$ cat config.mk
export PLATFORM = ihp-sg13g2
export DESIGN_NAME = xprop_monitor
export DESIGN_NICKNAME = d
export VERILOG_FILES = /design/src/rtl/xmon_pkg.sv /design/src/rtl/xmon_evt_fifo.sv /design/src/rtl/xprop_monitor.sv
export SDC_FILE = /design/constraint.sdc
export NUM_CORES = 1
export LEC_CHECK = 0
export ABC_AREA = 1
export ABC_CLOCK_PERIOD_IN_PS = 800
export BUFFER_PORTS_ARGS = -buffer_cell sg13g2_buf_2
export CELL_PAD_IN_SITES_DETAIL_PLACEMENT = 0
export CELL_PAD_IN_SITES_GLOBAL_PLACEMENT = 1
export CORE_ASPECT_RATIO = 1.5
export CORE_UTILIZATION = 41
export DETAILED_ROUTE_END_ITERATION = 10
export PLACE_DENSITY = 0.9
export REMOVE_ABC_BUFFERS = 1
export SLEW_MARGIN = 20
export SYNTH_ARGS = -nofsm -noshare
export SYNTH_HDL_FRONTEND = slang
export SYNTH_SLANG_ARGS = --single-unit
$ cat constraint.sdc
create_clock -name clk -period 0.8 [get_ports clk]
set_input_delay 0 -clock clk [delete_from_list [all_inputs] [get_ports clk]]
set_output_delay 0 -clock clk [all_outputs]
set_load 0.05 [all_outputs]
$ cat src/rtl/xmon_pkg.sv
// Shared types for the X-propagation monitor: event record and the X/Z test.
// Event record widths follow the package defaults for lane count and timestamp width.
package xmon_pkg;

    localparam int XMON_N_LANES = 4;
    localparam int XMON_CYC_W   = 16;
    localparam int XMON_LANE_W  = (XMON_N_LANES > 1) ? $clog2(XMON_N_LANES) : 1;

    typedef struct packed {
        logic [XMON_LANE_W-1:0] lane;
        logic [XMON_CYC_W-1:0]  cycle;
    } xmon_evt_t;

    function automatic logic xmon_is_x(input logic b);
        return (b !== 1'b0) && (b !== 1'b1);
    endfunction

endpackage

$ cat src/rtl/xmon_evt_fifo.sv
// Small FIFO of violation events with async active-low reset.
// Pointers carry one extra wrap bit so that full and empty can be told apart.
module xmon_evt_fifo #(
    parameter int  DEPTH   = 4,
    parameter type entry_t = logic
) (
    input  logic   clk,
    input  logic   rst_n,
    input  logic   push,
    input  entry_t push_data,
    input  logic   pop,
    output entry_t pop_data,
    output logic   full,
    output logic   empty
);

    localparam int PTR_W = $clog2(DEPTH);

    logic [PTR_W:0] wr_ptr;
    logic [PTR_W:0] rd_ptr;
    entry_t         mem [DEPTH];
    logic           do_push;
    logic           do_pop;

    assign empty    = (wr_ptr == rd_ptr);
    assign full     = (wr_ptr[PTR_W] != rd_ptr[PTR_W]) &&
                      (wr_ptr[PTR_W-1:0] == rd_ptr[PTR_W-1:0]);
    assign do_pop   = pop && !empty;
    assign do_push  = push && (!full || do_pop);
    assign pop_data = mem[rd_ptr[PTR_W-1:0]];

    always_ff @(posedge clk or negedge rst_n) begin
        if (!rst_n) begin
            wr_ptr <= '0;
            rd_ptr <= '0;
        end else begin
            if (do_push) wr_ptr <= wr_ptr + (PTR_W+1)'(1);
            if (do_pop)  rd_ptr <= rd_ptr + (PTR_W+1)'(1);
        end
    end

    // Storage needs no reset: the read side is masked by empty in the top.
    always_ff @(posedge clk) begin
        if (do_push) mem[wr_ptr[PTR_W-1:0]] <= push_data;
    end

endmodule

$ cat src/rtl/xprop_monitor.sv
// Per-lane X/Z detector with resolved lane forwarding, saturating counters and an event queue.
// XMON_HOLD_LAST_EN: when defined, an X lane holds its last known value instead of forcing 0.
module xprop_monitor
    import xmon_pkg::*;
#(
    parameter int N_LANES = XMON_N_LANES,
    parameter int CNT_W   = 8,
    parameter int CYC_W   = XMON_CYC_W,
    parameter int DEPTH   = 4,
    localparam int LANE_W = (N_LANES > 1) ? $clog2(N_LANES) : 1
) (
    input  logic               clk,
    input  logic               rst_n,
    input  logic [N_LANES-1:0] lane_in,
    output logic [N_LANES-1:0] lane_out,
    output logic [N_LANES-1:0] err_sticky,
    input  logic               cnt_clr,
    input  logic [LANE_W-1:0]  cnt_sel,
    output logic [CNT_W-1:0]   cnt_val,
    output logic               evt_valid,
    input  logic               evt_ready,
    output logic [LANE_W-1:0]  evt_lane,
    output logic [CYC_W-1:0]   evt_cycle,
    output logic               evt_overflow
);

    localparam logic [CNT_W-1:0] CNT_MAX = '1;

    logic [N_LANES-1:0] x_det;
    logic               ready_k;
    logic               clr_k;
    logic [LANE_W-1:0]  sel_k;

    logic [CYC_W-1:0]   cyc;
    logic [CNT_W-1:0]   cnt   [N_LANES];
    logic [CYC_W-1:0]   stamp [N_LANES];
    logic [N_LANES-1:0] pending;
    logic [N_LANES-1:0] pend_base;

    logic               pick_valid;
    logic [LANE_W-1:0]  pick_lane;
    logic               push;
    logic               pop;
    logic               coalesce;
    xmon_evt_t          push_data;
    xmon_evt_t          head;
    logic               fifo_full;
    logic               fifo_empty;

    // Unknown control inputs are read as 0 so they can never trigger a pop or clear.
    always_comb begin
        ready_k = xmon_is_x(evt_ready) ? 1'b0 : evt_ready;
        clr_k   = xmon_is_x(cnt_clr) ? 1'b0 : cnt_clr;
        sel_k   = '0;
        for (int b = 0; b < LANE_W; b++) begin
            sel_k[b] = xmon_is_x(cnt_sel[b]) ? 1'b0 : cnt_sel[b];
        end
        x_det = '0;
        for (int i = 0; i < N_LANES; i++) begin
            x_det[i] = xmon_is_x(lane_in[i]);
        end
    end

    always_comb begin
        pick_valid = 1'b0;
        pick_lane  = '0;
        for (int i = N_LANES-1; i >= 0; i--) begin
            if (pending[i]) begin
                pick_valid = 1'b1;
                pick_lane  = LANE_W'(i);
            end
        end
    end

    assign pop  = evt_valid && ready_k;
    assign push = pick_valid && (!fifo_full || pop);

    // A lane drained by this edge's push may re-pend on a fresh X without coalescing.
    always_comb begin
        pend_base = pending;
        if (push) pend_base[pick_lane] = 1'b0;
        coalesce  = |(x_det & pend_base);
        push_data = '{lane: pick_lane, cycle: stamp[pick_lane]};
    end

    always_ff @(posedge clk or negedge rst_n) begin
        if (!rst_n) begin
            cyc          <= '0;
            pending      <= '0;
            evt_overflow <= 1'b0;
            for (int i = 0; i < N_LANES; i++) stamp[i] <= '0;
        end else begin
            cyc          <= cyc + CYC_W'(1);
            pending      <= pend_base | x_det;
            evt_overflow <= clr_k ? 1'b0 : (evt_overflow | coalesce);
            for (int i = 0; i < N_LANES; i++) begin
                if (x_det[i] && !pend_base[i]) stamp[i] <= cyc;
            end
        end
    end

    always_ff @(posedge clk or negedge rst_n) begin
        if (!rst_n) begin
            err_sticky <= '0;
            for (int i = 0; i < N_LANES; i++) cnt[i] <= '0;
        end else begin
            err_sticky <= clr_k ? x_det : (err_sticky | x_det);
            for (int i = 0; i < N_LANES; i++) begin
                if (clr_k) begin
                    cnt[i] <= CNT_W'(x_det[i]);
                end else if (x_det[i] && cnt[i] != CNT_MAX) begin
                    cnt[i] <= cnt[i] + CNT_W'(1);
                end
            end
        end
    end

    always_ff @(posedge clk or negedge rst_n) begin
        if (!rst_n) begin
            lane_out <= '0;
        end else begin
            for (int i = 0; i < N_LANES; i++) begin
                if (!x_det[i]) begin
                    lane_out[i] <= lane_in[i];
                end else begin
`ifdef XMON_HOLD_LAST_EN
                    lane_out[i] <= lane_out[i];
`else
                    lane_out[i] <= 1'b0;
`endif
                end
            end
        end
    end

    xmon_evt_fifo #(
        .DEPTH   (DEPTH),
        .entry_t (xmon_evt_t)
    ) u_fifo (
        .clk       (clk),
        .rst_n     (rst_n),
        .push      (push),
        .push_data (push_data),
        .pop       (pop),
        .pop_data  (head),
        .full      (fifo_full),
        .empty     (fifo_empty)
    );

    assign evt_valid = !fifo_empty;
    assign evt_lane  = fifo_empty ? '0 : head.lane;
    assign evt_cycle = fifo_empty ? '0 : head.cycle;

    always_comb begin
        cnt_val = '0;
        if (int'(sel_k) < N_LANES) cnt_val = cnt[sel_k];
    end

endmodule

### Word level (Yosys, flattened, before mapping)

Memory sizes are Yosys's and may differ from the RTL's.
Index checks and enable logic that the tools add are counted.

* add/sub/neg operators: 7
* order comparisons: 4
* eq/ne operators: 23
* muxes and demuxes: 39
* bitwise operators: 8
* reduce and logical (&&, ||, !) cells: 35

Operator list (count)
* $mux W8: 10
* $mux W16: 3
* $add A8 B1 Y8 const B: 4
* $bmux W16 S2: 1
* $ne A8 B8 Y1 const B: 4
* $logic_and A1 B1 Y1: 22
* $add A16 B1 Y16 const B: 1
* $bmux W8 S2: 1
* $mux W1: 16
* $nex A1 B1 Y1 const B: 16
* $mux W2: 5
* $and A4 B4 Y4: 2
* $mux W4: 2
* $or A4 B4 Y4: 2
* $reduce_bool A2 Y1: 4
* $add A3 B1 Y3 const B: 2
* $ge A3 B3 Y1 const B: 2
* $logic_not A1 Y1: 6
* $not A2 Y3: 2
* $not A4 Y4: 1
* $reduce_or A4 Y1: 1
* $eq A3 B3 Y1: 1
* $lt A2 B3 Y1 const B: 1
* $demux W1 S2: 1
* 5 further kinds: 6

* register bits after elaboration: 131
* RAM bits: 72
* input bits: 10
* output and inout bits: 36
* word-level logic and storage cells: 132
* memories kept: 1

Memories
* u_fifo.mem: words 4, width 18, read ports 1, clocked after Yosys merged registers in 0, write ports 1, RTL line xmon_evt_fifo.sv:21 `entry_t mem [DEPTH];`

### Longest topological paths before layout

Gate-level depths: netlist (run 1).

* depth after elaboration: 15
* depth in mapped cells: 6
* depth with buffers taken out: 4

### Modules after synthesis

From an unflattened synthesis (run 1), not the netlist that was laid out.

* cell total of the unflattened synthesis: 632
* area, all modules: 10766.0 sq um

By module, submodules not included
* xmon_evt_fifo: times used 1, cells an instance 446, area an instance 7545.4 sq um, sequential area each 3821.1 sq um
* xprop_monitor: times used 1, cells an instance 186, area an instance 3220.6 sq um, sequential area each 1763.6 sq um

### Worst setup path after synthesis (run 1)

OpenSTA, ideal clock, no wires.

* path type: register to register
* start: reg u_fifo.rd_ptr[0]
* end: reg u_fifo.rd_ptr[0]
* library setup time: 0.122 ns
* arrival: 0.660 ns
* data required time: 0.678 ns
* slack: 0.019 ns
* stages on the path, launching flop included: 5
* buffers on the path: 0
* period minus slack after synthesis: 0.781 ns
* cell sequence: dfrbpq_1 nor2_1 nand2b_1 nand2_1 nand2_1

* word-level cells in the longest chain between the ends: 4
* elaborated cells on any way between the ends: 5
* classes of those cells: add/sub: 1; eq/ne: 1; reduce/logical: 3

Ends and longest elaborated chain
* from (decl): RTL line xmon_evt_fifo.sv:20 `logic [PTR_W:0] rd_ptr;`
* from (signal assigned): RTL line xmon_evt_fifo.sv:38 `if (do_pop) rd_ptr <= rd_ptr + (PTR_W+1)'(1);`
* $eq A3 B3 Y1 (*): RTL line xmon_evt_fifo.sv:25 `assign empty = (wr_ptr == rd_ptr);`
* $logic_not A1 Y1 (*): RTL line xprop_monitor.sv:150 `assign evt_valid = !fifo_empty;`
* named net evt_valid: RTL line xprop_monitor.sv:20 `output logic evt_valid,`
* $logic_and A1 B1 Y1: RTL line xprop_monitor.sv:75 `assign pop = evt_valid && ready_k;`
* $logic_and A1 B1 Y1 (*): RTL line xmon_evt_fifo.sv:28 `assign do_pop = pop && !empty;`

Mark *: on every way through the listed nets, which the timed path passes. The rest lies on a longest branch.
A chain may end at the register's enable or synchronous reset.

### Worst setup path in the final report (run 1)

* start: reg cnt[0] (netlist name)
* end: out cnt_val[0]

* word-level cells in the longest chain between the ends: 3

Ends and longest elaborated chain
* from (decl): RTL line xprop_monitor.sv:35 `logic [CNT_W-1:0] cnt [N_LANES];`
* from (signal, indexed assignment): RTL line xprop_monitor.sv:110 `cnt[i] <= CNT_W'(x_det[i]);`
* from (signal, indexed assignment): RTL line xprop_monitor.sv:112 `cnt[i] <= cnt[i] + CNT_W'(1);`
* $bmux W8 S2: RTL line xprop_monitor.sv:156 `if (int'(sel_k) < N_LANES) cnt_val = cnt[sel_k];`
* $mux W8 (not written as such) (2 in a row): RTL line xprop_monitor.sv:156
* to (decl): RTL line xprop_monitor.sv:19 `output logic [CNT_W-1:0] cnt_val,`

No other way between the ends. The select of a mux whose other input is x is not followed.

==> summary.txt, run 1 <==
Status: finished, final reports clean
CP startpoint kind: flip-flop
Buf+Inv Stages, Crit Path: 1
Family with the most delay on the worst path: simple AND/OR/NAND/NOR gates
Yosys warns: 2
H-tree Lvls: 3
Vias in the first global route: 1200
Area grow syn2layout: 14.6%
Syn Area/Cell: 16.9 µm²
Area after DPL: 3520 µm²
First-pass GRT wire length: 7750 µm
GR Overflow Total: 0
Clock slew at reported path FFs: 0.04 ns
Element type at the critical path end: primary output
Die area: 15900 µm²
Worst endpoint required time: 0.80 ns
Non-Filler Instances: 244
Crit-path max FO: 2
Antenna Cells: 0
Max-fanout violation count: 0
Die extent in y: 146 µm
RD Place Congestion: 0.474
Setup TNS: 0 ns
Metal3 Routed Length: 1870 µm
Clock skew: 0.00152 ns
Routed len/inst: 20.1 µm
Syn Inst Count: 199
CTS Buf Count: 9
DRT iter0 DRCs: 41
Hold slack: 0.0337 ns
R2R setup slack: 0.21 ns
Hold/Removal Path Class: in2async
Netlist cell types: 17
HPWL reported at the end of detailed placement: 3790 µm
VDD IR-drop max: 7.19 mV
Die width: 109 µm
Pins Over Slew Limit: 0
Metal4 WL post-DR: 79 µm
Most frequent cells in the layout: dfrbpq_1, nor2b_1, nand2_1
PD cells: 988 nW/µm²
TritonCTS clock tree: built
Critical Path Stages: 5
Layout cell share with drive strength beyond 1: 0.303
Peak Freq: 1360 MHz
Slowest cell on the critical path: dfrbpq_1
Nets: 255
CP peak stage delay: 0.19 ns
Register bit total from synthesis: 39
R2R depth: 4
Core area: 8050 µm²
N_taps: 0
Mapped Area: 3370 µm²
# DRC: 0
Max cap viols: 0
DR pass1 iterations: 5
Post-route clock period utilization: 0.919
Final hold vios: 0
Finished layout cell area: 3870 µm²
Clock root buffer: buf_4
Post-DRT Antenna Nets: 0
Setup violations, final: 0
Seq/Total Area, Yosys: 0.566
Rows: 29
Via density: 4.66
Largest net degree at the start of global routing: 9
Critical path type: reg2out
Arrival time worst endpoint: 0.73 ns
Commonest non-fill, non-tap cell in the layout: dfrbpq_1
Worst skew pair latency: 0.21 ns
PortBufs: 22
Worst slew pin tran: 0.204 ns
Rel. slew slack: 0.919
Initial antenna violation count: 0
Placed cell count: 228
Initial Util: 0.419
CTS sink cnt: 39
DR vias: 1138
Maximum clock path buffer count: 2
GRT Util Overall: 0.0452
Final WL: 4910 µm
Final min period: 0.735 ns
Leakage: 282 nW
Critical path cell sequence: nand2_2, nand2_1, nor2b_1, nor2_2, buf_8
I/O pin count: 46
Metal2 wire length: 2960 µm
report_power, final:
group | switching, mW | total (mW) | internal, mW
Sequential | 0.00131 | 2.64 | 2.63
Clock | 0.401 | 0.817 | 0.415
Combinational | 0.266 | 0.367 | 0.101
Total | 0.668 | 3.82 | 3.15
cells in the mapped netlist:
cell      instances  share of area
tielo             1         0.0022
nor2_2           12          0.039
nor2b_2           1         0.0038
buf_2             4          0.011
dfrbpq_1         39           0.57
buf_16            3          0.040
buf_1            23          0.049
inv_4             2         0.0065
inv_1             9          0.015
nor2_1           23          0.049
nand2_1          29          0.062
nor2b_1          31          0.083
xnor2_1           1         0.0043
buf_4             1         0.0043
nand3_1           1         0.0027
nand2_2          18          0.058
nand2b_1          1         0.0027
logic make-up after synthesis:
kind of cell,share of synthesized area
DFF,0.566
buffers and inverters,0.126
other,0.00215
and+or+nand+nor,0.301
xor gates and xnor gates,0.00430
per-layer routing:
layer / GRT usage / share of wire / up-vias
Metal5: 0 / 0 / -
Metal4: 0 / 0.016 / 0
Metal3: 0.0617 / 0.38 / 7
Metal2: 0.129 / 0.60 / 465
Metal1: - / - / 666
flip-flops by register name (all words and copies together), names as in the netlist:
name           cells
lane_out           4
u_fifo.rd_ptr      3
cnt               32
metrics by stage:
step	util	setup slack (ns)	power, mW
after floorplan	-	0.0186	2.86
after global placement	0.437	0.153	2.98
after detailed placement	0.437	0.138	2.99
after CTS	0.466	0.0172	3.81
after global routing	0.480	-0.00798	3.94
final	0.480	0.0650	3.82
final timing paths:
check / from / end
max reg2reg: u_fifo.rd_ptr[0] / u_fifo.rd_ptr[0]
min in group clk: lane_in[1] / lane_out[1]
min: rst_n / cnt[31]
max in group asynchronous: rst_n / cnt[16]
min reg2reg: cnt[24] / cnt[24]
max: cnt[0] / cnt_val[0]
repair_timing:
item                                    4_1_cts  5_1_grt
hold buffers                                  6        0
resized for setup                             0       20
endpoints found under the setup margin        0        8
endpoints found under the hold margin         8        0
setup buffers                                 0        0
final cells by class:
class	count	area [µm²]
clock inverters	1	5.44
inverters	11	72.6
clock buffers	9	131
repair buffers	44	533
flip-flops and latches	39	1910
tie cells	23	167
multi-input cells	117	1050
fillers	473	4180
No activity file was read; power rests on OpenSTA's default activity.
==> inputs of run 2 (changes only) <==
Settings changed: PLACE_DENSITY 0.9 to 0.81.
==> run 2 against run 1 <==
First-iteration DRC count increased by 9.8%. Wire length increased by 3.1%. Total power increased by 0.47%. Hold slack improved by 0.20 ns. Final area increased by 1.1%. Global-route usage increased by 0.24 points. Die area unchanged. Via count increased by 0.26%. Clock-buffer cell count unchanged. Utilization increased by 0.52 points. Sequential power about the same. Critical endpoint is now cnt_val[1]. Largest cell class unchanged. Largest power group unchanged.
==> summary.txt, run 2 (same netlist as run 1, synthesis figures left out) <==
Status: finished, final reports clean
First-pass GRT wire length: 8060 µm (+4.1%)
DR vias: 1141 (+0.26%)
Worst skew pair latency: 0.22 ns (about the same)
Critical path type: reg2out
Initial antenna violation count: 0 (unchanged)
Max reg flops: 32 (unchanged)
Post-route clock period utilization: 0.925 (+0.00618)
Arrival time worst endpoint: 0.74 ns (about the same)
Most frequent cells in the layout: dfrbpq_1, nor2b_1, nand2_1
Nets: 257 (+0.78%)
CP peak stage delay: 0.19 ns (about the same)
I/O pin count: 46 (unchanged)
Worst endpoint required time: 0.80 ns (about the same)
Fill cells: 503 (+6.3%)
Family with the most delay on the worst path: simple AND/OR/NAND/NOR gates
Clock root buffer: buf_4
Largest net degree at the start of global routing: 9 (unchanged)
Layout cell share with drive strength beyond 1: 0.329 (+0.0260)
CTS Buf Count: 9 (unchanged)
Final hold vios: 0 (unchanged)
Critical path cell sequence: nand2_2, nand2_1, nor2b_1, nor2_1, buf_8
RD Place Congestion: 0.518 (+9.2%)
Setup TNS: 0 ns (unchanged)
GRT Util Overall: 0.0476 (+0.00239)
Maximum clock path buffer count: 2 (unchanged)
Element type at the critical path end: primary output
Buf+Inv Stages, Crit Path: 1 (unchanged)
Crit-path max FO: 2 (unchanged)
Via density: 4.64 (-0.55%)
Post-DRT Antenna Nets: 0 (unchanged)
Leakage: 274 nW (-2.7%)
Clock skew: 0.00115 ns (-0.000369 ns)
HPWL reported at the end of detailed placement: 3920 µm (+3.6%)
Vias in the first global route: 1245 (+3.8%)
Die extent in y: 146 µm (unchanged)
Final WL: 5060 µm (+3.1%)
Rows: 29 (unchanged)
Max cap viols: 0 (unchanged)
TritonCTS clock tree: built
RSZ-0062 raised after global routing: false
H-tree Lvls: 3 (unchanged)
DR pass1 iterations: 4 (-1)
Peak Freq: 1350 MHz (-0.67%)
Commonest non-fill, non-tap cell in the layout: dfrbpq_1
Hold slack: 0.237 ns (+0.203 ns)
Max-fanout violation count: 0 (unchanged)
Worst slew pin tran: 0.205 ns (+0.00176 ns)
N_taps: 0 (unchanged)
Core area: 8050 µm² (unchanged)
CTS sink cnt: 39 (unchanged)
Biggest registers after layout: cnt x32, lane_out x4, u_fifo.rd_ptr x3
Pins Over Slew Limit: 0 (unchanged)
PortBufs: 22 (unchanged)
PD cells: 982 nW/µm² (-0.60%)
Hold/Removal Path Class: in2reg
CP startpoint kind: flip-flop
Area grow syn2layout: 15.9%
Rel. slew slack: 0.918 (about the same)
Die width: 109 µm (unchanged)
Final min period: 0.740 ns (+0.00494 ns)
Largest Register: cnt
Die area: 15900 µm² (unchanged)
Antenna Cells: 0 (unchanged)
Setup violations, final: 0 (unchanged)
Initial Util: 0.419 (unchanged)
Clock slew at reported path FFs: 0.04 ns (about the same)
# DRC: 0 (unchanged)
Post-CTS Setup Bufs: 0 (unchanged)
Routed len/inst: 20.6 µm (+2.2%)
Slowest cell on the critical path: dfrbpq_2
DRT iter0 DRCs: 45 (+9.8%)
VDD IR-drop max: 9.39 mV (+31%)
GR Overflow Total: 0 (unchanged)
## run 2: changes by cell type in the layout (fill, tap and decap cells not counted), sizes merged
cell and change:
dlygate4sd3 +1, buf +1
## run 2: repair_timing
action / 4_1_cts / 5_1_grt
pin swaps: 0 / 2
hold endpoints to repair: 12 / 0
endpoints found under the setup margin: 2 / 9
hold buffers: 7 / 0
gates resized for setup: 6 / 18
## run 2: final timing paths
kind                       cells past startpoint  slack [ns]              from                to
min in group asynchronous                      2        0.35             rst_n           cnt[27]
setup / recovery                               5        0.06            cnt[1]        cnt_val[1]
hold reg to reg                                2        0.27           cnt[25]           cnt[25]
max in group asynchronous                      4        0.17             rst_n  u_fifo.rd_ptr[0]
setup reg to reg                               4        0.19  u_fifo.rd_ptr[0]  u_fifo.rd_ptr[0]
hold / removal                                 2        0.24        lane_in[3]       lane_out[3]
## run 2: worst register-to-register path, stage delays in order (launching register included)
cell and delay, ns:
dfrbpq_1 0.22, nor2_1 0.09, nand2b_1 0.09, nand2_1 0.05, nand2_1 0.05
## run 2: cell type report
class	count	area, µm²	share of cell area
Sequential cell	39	1920	0.491
Clock inverter	1	5.44	0.00139
Multi-Input combinational cell	117	1050	0.267
Clock buffer	9	131	0.0334
Inverter	11	72.6	0.0186
Tie cell	23	167	0.0427
Timing Repair Buffer	46	570	0.146
## run 2: routing by layer
metal / part of all wire / routed length (µm) / track usage / vias up
Metal1: - / - / - / 668
Metal2: 0.59 / 2970 / 0.130 / 467
Metal3: 0.41 / 2060 / 0.0686 / 6
Metal4: 0.0065 / 33 / 0 / 0
Metal5: 0 / 0 / 0 / -
## run 2: through the flow
step	cells	setup WS [ns]	total power, mW	cell area [µm²]	utilization
3_5_place_dp	229	0.160	2.99	3530	0.439
6_report	246	0.0601	3.84	3910	0.485
3_3_place_gp	229	0.159	2.99	3530	0.439
2_1_floorplan	190	0.0186	2.86	3180	-
4_1_cts	246	0.0197	3.85	3820	0.474
5_1_grt	246	0.000242	3.96	3910	0.485
## run 2: power by group
| part | total (mW) | switching [mW] | internal (mW) |
|---|---|---|---|
| clock | 0.826 | 0.410 | 0.415 |
| sequential | 2.64 | 0.00155 | 2.63 |
| combinational | 0.376 | 0.268 | 0.108 |
| total | 3.84 | 0.680 | 3.16 |
==> inputs of run 3 (changes only) <==
Settings changed: RECOVER_POWER set to 25.
==> run 3 against run 2 <==
Final cell count unchanged. Maximum frequency is essentially flat. Clock skew hardly changed. Final area about the same. First-iteration DRC count up 2.2%. Critical endpoint unchanged. Largest power group unchanged. Highest routed layer unchanged.
==> summary.txt, run 3 (same netlist as run 1, synthesis figures left out) <==
Pins Over Slew Limit: 0 (unchanged)
Final WL: 5070 µm (about the same)
Layout cell share with drive strength beyond 1: 0.321 (-0.00813)
Maximum clock path buffer count: 2 (unchanged)
Psw: 0.680 mW (about the same)
Worst endpoint required time: 0.80 ns (about the same)
VDD IR-drop max: 8.28 mV (-12%)
# DRC: 0 (unchanged)
Switch share: 0.177 (about the same)
Final hold vios: 0 (unchanged)
Routed len/inst: 20.6 µm (about the same)
Largest net degree at the start of global routing: 9 (unchanged)
CTS Buf Count: 9 (unchanged)
Hold/Removal Path Class: in2reg
Max-fanout violation count: 0 (unchanged)
Largest Register: cnt
Placed cell count: 229 (unchanged)
RSZ-0062 raised after global routing: false
Setup TNS: 0 ns (unchanged)
CP peak stage delay: 0.19 ns (about the same)
Peak Freq: 1350 MHz (about the same)
Critical path cell sequence: nand2_2, nand2_1, nor2b_1, nor2_1, buf_8
Initial Util: 0.419 (unchanged)
Most frequent cells in the layout: dfrbpq_1, nor2b_1, nand2_1
Status: finished, final reports clean
Commonest non-fill, non-tap cell in the layout: dfrbpq_1
GR Overflow Total: 0 (unchanged)
Clock root buffer: buf_4
Clock skew: 0.00118 ns (+0.0000298 ns)
I/O pin count: 46 (unchanged)
H-tree Lvls: 3 (unchanged)
Vias in the first global route: 1245 (unchanged)
Core area: 8050 µm² (unchanged)
Seq pwr share: 0.687 (about the same)
Arrival time worst endpoint: 0.74 ns (about the same)
RD Place Congestion: 0.518 (unchanged)
Max cap viols: 0 (unchanged)
Setup violations, final: 0 (unchanged)
Max reg flops: 32 (unchanged)
Element type at the critical path end: primary output
Post-DRT Antenna Nets: 0 (unchanged)
CTS sink cnt: 39 (unchanged)
Clock slew at reported path FFs: 0.04 ns (about the same)
First-pass GRT wire length: 8060 µm (unchanged)
PD cells: 982 nW/µm² (about the same)
Post-CTS Setup Bufs: 0 (unchanged)
DRT iter0 DRCs: 46 (+2.2%)
Rel. slew slack: 0.918 (about the same)
Worst slew pin tran: 0.205 ns (+0.000118 ns)
Biggest registers after layout: cnt x32, lane_out x4, u_fifo.rd_ptr x3
Die extent in y: 146 µm (unchanged)
Rows: 29 (unchanged)
Clk network pwr share: 0.215 (about the same)
CP startpoint kind: flip-flop
Die width: 109 µm (unchanged)
N_taps: 0 (unchanged)
Combinational share of power: 0.098 (about the same)
Nets: 257 (unchanged)
Crit-path max FO: 2 (unchanged)
Leakage: 274 nW (about the same)
Final min period: 0.740 ns (-0.000000800 ns)
HPWL reported at the end of detailed placement: 3920 µm (unchanged)
Worst skew pair latency: 0.22 ns (about the same)
GRT Util Overall: 0.0476 (unchanged)
Critical path type: reg2out
Area grow syn2layout: 15.8% (about the same)
Antenna Cells: 0 (unchanged)
Initial antenna violation count: 0 (unchanged)
Via density: 4.66 (+0.44%)
DR pass1 iterations: 4 (unchanged)
TritonCTS clock tree: built
Total internal power: 3.16 mW (about the same)
Non-Filler Instances: 246 (unchanged)
Post-route clock period utilization: 0.925 (about the same)
Die area: 15900 µm² (unchanged)
DR vias: 1146 (+0.44%)
PortBufs: 22 (unchanged)
Slowest cell on the critical path: dfrbpq_2
run 3: cell type report:
cell class,count,area [µm²]
Clock buffer,9,131
Inverter,11,72.6
Multi-Input combinational cell,117,1050
Fill cell,504,4150
Clock inverter,1,5.44
Sequential cell,39,1920
Tie cell,23,167
Timing Repair Buffer,46,566
run 3: final timing paths:
check                                    to  depth (start not counted)        startpoint  slack [ns]
min                             lane_out[3]                          2        lane_in[3]        0.24
min reg2reg                         cnt[25]                          2           cnt[25]        0.27
min in group asynchronous           cnt[27]                          2             rst_n        0.39
max reg2reg                u_fifo.rd_ptr[0]                          4  u_fifo.rd_ptr[0]        0.20
max                              cnt_val[1]                          5            cnt[1]        0.06
max in group asynchronous  u_fifo.rd_ptr[0]                          4             rst_n        0.11
run 3: metrics by stage:
| step | util | power, mW | hold slack [ns] | setup slack [ns] | area (µm²) |
|---|---|---|---|---|---|
| floorplan | - | 2.86 | 0.0322 | 0.0186 | 3180 |
| global placement | 0.439 | 2.99 | 0.0907 | 0.159 | 3530 |
| detailed placement | 0.439 | 2.99 | 0.0918 | 0.160 | 3530 |
| CTS | 0.474 | 3.85 | 0.222 | 0.0197 | 3820 |
| global route | 0.485 | 3.96 | 0.220 | 0.000242 | 3900 |
| finish | 0.485 | 3.84 | 0.237 | 0.0601 | 3900 |
run 3: power by group through the flow:
| stage | Clock, mW | Sequential (mW) | Combinational, mW |
|---|---|---|---|
| detailed placement | 0 | 2.67 | 0.325 |
| CTS | 0.857 | 2.63 | 0.355 |
| finish | 0.826 | 2.64 | 0.374 |
| global placement | 0 | 2.67 | 0.324 |
| global route | 0.930 | 2.63 | 0.400 |
| floorplan | 0 | 2.68 | 0.178 |
run 3: layer usage:
layer / global-route usage / vias up / routed length (µm)
Metal1: - / 668 / -
Metal5: 0 / - / 0
Metal2: 0.130 / 472 / 2970
Metal3: 0.0686 / 6 / 2070
Metal4: 0 / 0 / 33
run 3: what timing repair did:
action | in CTS | in global routing
endpoints found under the setup margin | 2 | 9
pin swaps | 0 | 2
endpoints found under the hold margin | 12 | 0
resized for setup | 6 | 18
hold buffers | 7 | 0
run 3: critical path, delay by kind of cell (launching register included):
kind | cells | cell delay, ns
buffers and inverters | 1 | 0.11
flip-flops | 1 | 0.19
AND/OR/NAND/NOR | 4 | 0.21
